<file path="config.mk">
export PLATFORM = ihp-sg13g2
export DESIGN_NAME = clk_div_prog
export DESIGN_NICKNAME = d
export VERILOG_FILES = /design/src/rtl/clk_div_prog.sv
export SDC_FILE = /design/constraint.sdc
export NUM_CORES = 1
export LEC_CHECK = 0
export BUFFER_PORTS_ARGS = -buffer_cell sg13g2_buf_2
export CAP_MARGIN = 40
export CORE_ASPECT_RATIO = 1.1
export CORE_MARGIN = 22
export CORE_UTILIZATION = 30
export CTS_CLUSTER_SIZE = 5
export DETAILED_ROUTE_END_ITERATION = 7
export PLACE_DENSITY_LB_ADDON = 0.2
export SETUP_SLACK_MARGIN = 0.5
export SLEW_MARGIN = 40
export SYNTH_ARGS = -nofsm -noshare
export SYNTH_HDL_FRONTEND = slang
export SYNTH_SLANG_ARGS = --single-unit
</file>
<file path="constraint.sdc">
create_clock -name cin -period 3.9 [get_ports cin]
set_input_delay 0.195 -clock cin [delete_from_list [all_inputs] [get_ports cin]]
set_output_delay 0.195 -clock cin [all_outputs]
set_load 0.005 [all_outputs]
</file>
<file path="src/rtl/clk_div_prog.sv">
// Runtime-programmable clock divider: square wave or strobe output plus terminal tick.
// Divisor reloads go through a shadow register and take effect only on a period boundary.
module clk_div_prog #(
    parameter int unsigned    W         = 32,
    parameter logic [W-1:0]   D_DEFAULT = W'(25000000)
) (
    input  logic         cin,
    input  logic         rst_n,
    input  logic         en,
    input  logic         sync_clr,
    input  logic         mode,
    input  logic [W-1:0] div_in,
    input  logic         div_load,
    output logic         cout,
    output logic         tick,
    output logic         pend,
    output logic [W-1:0] div_act
);

    // A zero divisor is meaningless; store it as 1 everywhere it can land.
    localparam logic [W-1:0] D_RST = (D_DEFAULT == '0) ? W'(1) : D_DEFAULT;

    logic [W-1:0] count;
    logic [W-1:0] shadow;
    logic         mode_q;

    logic [W-1:0] ld_val_c;
    logic         restart_c;
    logic         term_c;

    assign ld_val_c  = (div_in == '0) ? W'(1) : div_in;
    // A mode change restarts the period exactly like sync_clr.
    assign restart_c = sync_clr | (mode ^ mode_q);
    // >= so a count stranded above a shrunken divisor wraps at once.
    assign term_c    = en & (count >= (div_act - W'(1)));

    always_ff @(posedge cin or negedge rst_n) begin
        if (!rst_n) begin
            count   <= '0;
            shadow  <= D_RST;
            div_act <= D_RST;
            mode_q  <= 1'b0;
            cout    <= 1'b0;
            tick    <= 1'b0;
            pend    <= 1'b0;
        end else begin
            mode_q <= mode;
            if (restart_c) begin
                count <= '0;
                cout  <= 1'b0;
                tick  <= 1'b0;
                if (div_load) begin
                    div_act <= ld_val_c;
                    pend    <= 1'b0;
                end else if (pend) begin
                    div_act <= shadow;
                    pend    <= 1'b0;
                end
            end else if (!en) begin
                // Frozen: no boundary to glitch, so a pending divisor applies now.
                tick <= 1'b0;
                if (div_load) begin
                    shadow <= ld_val_c;
                    pend   <= 1'b1;
                end else if (pend) begin
                    div_act <= shadow;
                    pend    <= 1'b0;
                end
            end else if (term_c) begin
                count <= '0;
                tick  <= 1'b1;
                cout  <= mode ? 1'b1 : ~cout;
                if (div_load) begin
                    div_act <= ld_val_c;
                    pend    <= 1'b0;
                end else if (pend) begin
                    div_act <= shadow;
                    pend    <= 1'b0;
                end
            end else begin
                count <= count + W'(1);
                tick  <= 1'b0;
                cout  <= mode ? 1'b0 : cout;
                if (div_load) begin
                    shadow <= ld_val_c;
                    pend   <= 1'b1;
                end
            end
        end
    end

endmodule

</file>
* After elaboration in Yosys (flattened, before gate mapping) *
Cells that the tools add are included.

operators by class
  mux-type cells = 26
  $add $sub $neg = 2
  reduce and logical (&&, ||, !) cells = 6
  bitwise logic cells = 5
  $lt $le $gt $ge = 1
  eq/ne operators = 4

operators by type and width
  kind                                                                   number
  32-bit 2-to-1 mux                                                      13
  32-bit by 1-bit adder with 32-bit output (second input constant)       1
  32-bit >= comparator                                                   1
  32-bit zero test                                                       1
  32-bit by 1-bit subtractor with 32-bit output (second input constant)  1
  1-bit 2-to-1 mux                                                       13
  2-bit AND reduction                                                    3
  4-bit by 1-bit != test with 1-bit output (second input constant)       1
  3-bit by 1-bit != test with 1-bit output (second input constant)       1
  3-bit by 2-bit != test with 1-bit output (second input constant)       1
  3-bit nonzero test                                                     1
  2-bit != test (second input constant)                                  1
  1-bit inverter                                                         2
  2-bit nonzero test                                                     1
  1-bit AND                                                              1
  1-bit bitwise OR                                                       1
  1-bit bitwise XOR                                                      1

storage, ports and cells
  input bits = 38
  output and inout port bits = 35
  bits in registers = 100
  logic and storage cells = 51

* Longest topological paths before layout *
Gate-level depths: netlist (run 1).

  depth after elaboration = 6
  depth in mapped cells = 17
  gate-level depth less buffers = 11

* Worst setup path after synthesis (run 1) *
OpenSTA, ideal clock, no wires.

  path type = register to register
  start point = register div_act[2]
  end point = register shadow[11]
  data required time = 3.778 ns
  buffers on the path = 4
  slack = 1.528 ns
  setup time = 0.122 ns
  arrival = 2.250 ns
  cell stages (with the launch flop) = 16
  clock period less this slack = 2.372 ns
  cells stage by stage = dfrbpq_1 > buf_4 > or3_1 > buf_4 > or4_1 > buf_4 > nor4_2 > nor3_1 > a21o_1 > and4_1 > or4_1 > a22oi_1 > a21oi_2 > nor3_2 > buf_8 > mux2_1

between the ends
  cells in the longest elaborated chain, start to end = 5

RTL lines
  what                                           RTL line  source
  start: declaration                             17        output logic [W-1:0] div_act
  start signal: assignment                       53        div_act <= ld_val_c;
  start signal: assignment                       56        div_act <= shadow;
  start signal: assignment                       66        div_act <= shadow;
  32-bit by 1-bit subtractor with 32-bit output  35        assign term_c = en & (count >= (div_act - W'(1)));
  32-bit >= comparator                           35
  1-bit AND                                      35
  2-bit != test (no source line)                 -
  2-bit AND reduction (no source line)           -
  end signal: assignment                         63        shadow <= ld_val_c;
  end signal: assignment                         85        shadow <= ld_val_c;
  end: declaration                               24        logic [W-1:0] shadow;

Every way passes these cells.
A chain may end at the register's enable or synchronous reset.

* Worst setup path in the final report (run 1) *
  start point = register div_act[1]
  end point = register shadow[12]

Same word-level chain as after synthesis.

==> flow_summary.ini, run 1 <==
[run_status]
status = finished, violations left
violations = fanout limit

[power]
power_leakage_uw = 1.758
ir_drop_mv = 3.859
p_per_area_nw_per_um2 = 228.5

[sta]
fanout_violations = 1
finalSetupViolCount = 0
hold_viol = 0
finalSetupTns_ps = 0
drv_slew = 0
period_minus_slack_ps = 3090
grt_setup_unrepaired = no
fin_crit_sh_pct = 79.24
fmax_ghz = 0.3236
worstMarginPinSlew_ps = 444.2
max-slew-margin-rel_pct = 82.28
finClkSkew_ps = 5.083

[setup_path]
path_depth = 14
crit_fanout = 8
max_stage_delay_ps = 300
r2r_cells = 14
crit_path_end_kind = flop
slowest_stage = nor3_2
crit_family = simple AND/OR/NAND/NOR gates
crit_chain = or3_1 > or4_1 > buf_1 > buf_1 > nor2_1 > xnor2_1 > a221oi_1 > a21oi_1 > a221oi_1 > o21ai_1 > a21oi_2 > nor3_2 > buf_1 > mux2_1
worst-path-buf-inv = 3
cp-start-kind = flop
r2r_end = shadow[12]
crit_start = div_act[1]
r2r-start = div_act[1]
cp.required_ps = 4080
r2r_slack_ps = 810
path_common_cell = buf_1
critPathKind = reg2reg
worst_ep_arrival_time_ps = 3270

[floorplanning]
die_h_um = 256.8
die_area_um2 = 60980
core_um2 = 40850
rows = 56
die_x_um = 237.5
nWellTaps = 0
pin_count = 73
start_util_pct = 30.24

[drt]
num_vias = 5826
drt_iter0_drc = 231
drc = 0
finalWirelength_um = 27180
ant_nets = 0
avgRoutedWirePerCell_um = 29.61
viasPerCell = 6.346
dr.pass1.iters = 4

[clock_tree]
root_buffer = buf_8
clockBufferDepth = 2
path_clk_slew_ps = 30
cts_tree = done
insertion_delay_ps = 300
clock_sinks = 100
htree_levels = 4
cts_buffers = 17

[flow_run]
maxCapViolCount = 0

[min_path]
hold_path.class = in2reg
hold-path-endpoint = pend
hold_path_startpoint = div_load
holdPathStages = 3

[cells_and_area]
drive_gt1_share_pct = 10.68
final_cell_mix = dfrbpq_1, inv_1, buf_2
final_common_cell = dfrbpq_1
syn_to_final_growth_pct = 10.14
nets = 946
antenna_cells = 0
nFillCells = 2723
fin_area_um2 = 13600

[synth]
postSynthAreaPerCell_um2 = 14.97
synth_seq_cells = 100
synth_nets = 863
synth_area_leader_cell = dfrbpq_1
ys_dominant_reg_cell = dfrbpq_1
synth_top_area_share_pct = 39.67
synth_area_um2 = 12350
ys_top_cells_by_area = dfrbpq_1, mux2_1, o21ai_1, nor2_1, nand3_1
yosysUniqueCellTypes = 32
seq_area_frac_synth_pct = 39.67
ys_warn_count = 1
postSynthCellCount = 825

[global_routing]
gr-total-overflow = 0
grt_pass1_vias = 6016
grt_use_total_pct = 6.051
grt_pass1_wl_um = 41680
antenna_found_initial = 0
grt_max_degree = 17

[placement]
hpwlAfterDp_um = 22140
portBuffers = 72
place_area_um2 = 12740
place_congestion = 0.5096
-- sequential cells by signal, summed over array words and instances, names as in the netlist --
name	count
div_act	32
shadow	32
count	32
cout	1
pend	1
mode_q	1
tick	1
-- layer usage --
layer	up-vias	wire length [um]	global-route usage (%)
Metal1	3098	-	-
Metal2	2656	14400	14.83
Metal3	72	12460	9.863
Metal4	0	324	0
Metal5	-	0	0
-- worst max-delay path by stage --
stage | to | slack, ps
floorplan | shadow[11] | 1530
global placement | div_act[16] | 640
detailed placement | div_act[11] | 570
CTS | div_act[9] | 540
global route | count[12] | 490
finish | shadow[12] | 810
-- power breakdown --
group	internal [uW]	total, uW	switching [uW]
clock	624	954	329
sequential	1550	1640	87.1
combinational	241	519	278
total	2410	3110	693
-- cells by family after synthesis --
logic type / Yosys count / synth area share, %
xor gates and xnor gates: 45 / 5.289
and+or+nand+nor: 307 / 23.26
AOI/OAI and AO/OA: 149 / 12.13
muxes: 70 / 10.28
buffers and inverters: 154 / 9.373
DFF: 100 / 39.67
-- metrics by stage --
step | std cells | setup slack, ps | power [uW] | util (%) | hold WS (ps)
CTS | 914 | 542.2 | 3137 | 33.21 | 59.13
floorplan | 825 | 1528 | 2002 | - | 227.2
finish | 918 | 809.8 | 3108 | 33.30 | 78.62
detailed placement | 884 | 566.3 | 2171 | 31.18 | 309.2
global route | 918 | 494.3 | 3241 | 33.30 | 48.90
global placement | 884 | 635.9 | 2173 | 31.18 | 308.0
-- worst reg2reg max path: cells and delay by family, from the launching register on --
kind / cells / stage delay [ps]
xor gates and xnor gates: 1 / 120
and+or+nand+nor: 4 / 960
DFF: 1 / 220
buffers and inverters: 3 / 650
muxes: 1 / 210
AOI/OAI and AO/OA: 5 / 800
-- area by class of cell --
| cell class | count | area [um^2] | area share [%] |
|---|---|---|---|
| multi-input combinational | 571 | 6300 | 46.31 |
| clock inverter | 12 | 65.32 | 0.4802 |
| clock buffer | 17 | 749.3 | 5.509 |
| sequential | 100 | 4899 | 36.01 |
| timing repair buffer | 142 | 1176 | 8.643 |
| inverter | 76 | 413.7 | 3.041 |
-- cell usage after synthesis (8+ instances only) --
cell type and n:
nand2_1 39, nand3_1 48, mux2_1 70, xnor2_1 26
dfrbpq_1 100, inv_1 76, and3_1 11, or2_1 11
buf_1 49, a221oi_1 16, and2_1 13, xor2_1 19
a21oi_1 46, or4_1 8, a22oi_1 12, nor2_1 62
buf_2 16, nand4_1 16, nor4_1 19, a21o_1 9
o21ai_1 65, nor2b_1 11, nor3_1 32, nand2b_1 15
-- repair_timing --
item	in CTS	in global routing
setup endpoints to repair	0	36
hold buffers	1	0
resized for setup	0	1
setup buffers	0	4
endpoints found under the hold margin	1	0
No activity file was read; power rests on OpenSTA's default activity.
==> run 2: changes to the inputs <==
==> constraint.sdc (replaced) <==
create_clock -name cin -period 2.9 [get_ports cin]
set_input_delay 0.145 -clock cin [delete_from_list [all_inputs] [get_ports cin]]
set_output_delay 0.145 -clock cin [all_outputs]
set_load 0.005 [all_outputs]
==> flow_summary.ini, run 2 (same netlist as run 1, synthesis figures left out) <==
[sta]
finalSetupViolCount = 0
drv_slew = 0
worstMarginPinSlew_ps = 382.6
finalSetupTns_ps = 0
hold_ws_ps = 51.21
period_minus_slack_ps = 2475
fmax_ghz = 0.4040
fin_crit_sh_pct = 85.36
grt_setup_unrepaired = yes
fanout_violations = 1
max-slew-margin-rel_pct = 84.74
hold_viol = 0
finClkSkew_ps = 4.693

[cells_and_area]
antenna_cells = 0
drive_gt1_share_pct = 15.71
top_regs = count: 32 flops, div_act: 32 flops, shadow: 32 flops
final_cells = 993
final_common_cell = buf_1
nets = 1021
final_cell_mix = buf_1, dfrbpq_1, buf_2
final_core_util_pct = 35.59
syn_to_final_growth_pct = 17.69
nFillCells = 2698

[setup_path]
crit_chain = or3_2 > or4_1 > buf_4 > nor4_2 > buf_2 > o21ai_1 > o21ai_1 > nand3_1 > a221oi_1 > a22oi_1 > a21oi_2 > buf_1 > buf_1 > buf_1 > buf_1 > buf_1 > and2_1
path_common_cell = buf_1
worst_ep_arrival_time_ps = 2660
worst-path-buf-inv = 7
max_stage_delay_ps = 250
critPathKind = reg2reg
cp-start-kind = flop
slowest_stage = a221oi_1
r2r_cells = 17
path_depth = 17
cp.required_ps = 3080
crit_path_end_kind = flop
crit_fanout = 5
crit_family = simple AND/OR/NAND/NOR gates

[power]
sw_frac_of_total_pct = 22.73
total_power_uw = 4307
power.internal_uw = 3327
power_leakage_uw = 1.708
p_per_area_nw_per_um2 = 296.3
p_switching_uw = 978.9
power_frac_seq_pct = 50.6
ir_drop_mv = 4.384
power_frac_comb_pct = 19.5
power.clock.fraction_pct = 29.9

[clock_tree]
path_clk_slew_ps = 30
cts_buffers = 17
root_buffer = buf_8
clock_sinks = 100
clockBufferDepth = 2
htree_levels = 4
insertion_delay_ps = 300
cts_tree = done

[flow_run]
maxCapViolCount = 0

[floorplanning]
rows = 56
die_h_um = 256.8
start_util_pct = 30.24
die_x_um = 237.5
nWellTaps = 0
die_area_um2 = 60980
core_um2 = 40850
pin_count = 73

[placement]
place_congestion = 0.5115
portBuffers = 72
hpwlAfterDp_um = 23220
place_inst = 910

[global_routing]
antenna_found_initial = 0
grt_max_degree = 17
grt_pass1_wl_um = 44270
grt_use_total_pct = 6.417
grt_pass1_vias = 6483
gr-total-overflow = 0

[run_status]
status = finished, violations left
violations = fanout limit

[min_path]
holdPathStages = 2
hold_path.class = in2reg

[drt]
drc = 0
num_vias = 6239
finalWirelength_um = 28770
drt_iter0_drc = 338
avgRoutedWirePerCell_um = 28.98
viasPerCell = 6.283
dr.pass1.iters = 4
ant_nets = 0
-- run 2: metrics by stage --
stage / setup WS [ps] / instance area, um^2
2_1_floorplan: 527.9 / 12350
3_5_place_dp: 142.4 / 13010
4_1_cts: 491.1 / 14330
5_1_grt: 285.5 / 14540
3_3_place_gp: 159.1 / 13010
6_report: 424.6 / 14540
-- run 2: metal layers --
metal	global-route usage [%]	vias up	wire, um
Metal1	-	3241	-
Metal4	0.1007	0	772
Metal2	15.61	2885	15050
Metal3	10.48	113	12950
Metal5	0	-	0
-- run 2: area by class of cell --
cell class | count | area, um^2 | area share [%]
clock buffer | 17 | 749.3 | 5.155
sequential | 100 | 4913 | 33.80
timing repair buffer | 217 | 2012 | 13.84
multi-input combinational | 571 | 6381 | 43.90
clock inverter | 12 | 65.32 | 0.4494
inverter | 76 | 413.7 | 2.846
-- run 2: worst paths after layout --
check / startpoint / endpoint / slack, ps
worst max-delay path: div_act[2] / tick / 420
worst min-delay path: div_in[17] / shadow[17] / 50
worst max register to register: div_act[2] / tick / 420
worst min register to register: shadow[2] / shadow[2] / 320
max in group asynchronous: rst_n / shadow[27] / 2080
min in group asynchronous: rst_n / div_act[6] / 90
-- run 2: timing repair --
action	CTS	global route
hold buffers	2	0
resized for setup	35	16
setup buffers	39	13
setup endpoints to repair	97	99
hold endpoints to repair	2	0
pin swaps	24	10
-- run 2: power groups by stage --
stage / logic, uW / clock network [uW] / registers [uW]
2_1_floorplan: 547 / 0 / 2150
3_3_place_gp: 758 / 0 / 2200
3_5_place_dp: 756 / 0 / 2200
4_1_cts: 820 / 1310 / 2180
5_1_grt: 932 / 1360 / 2200
6_report: 840 / 1290 / 2180
-- run 2: worst reg2reg max path, stage by stage, from the launching register on --
cell and delay, ps:
dfrbpq_1 170, or3_2 240, or4_1 200, buf_4 100, nor4_2 150, buf_2 130
o21ai_1 60, o21ai_1 140, nand3_1 120, a221oi_1 250, a22oi_1 200, a21oi_2 140
buf_1 100, buf_1 60, buf_1 70, buf_1 70, buf_1 60, and2_1 90
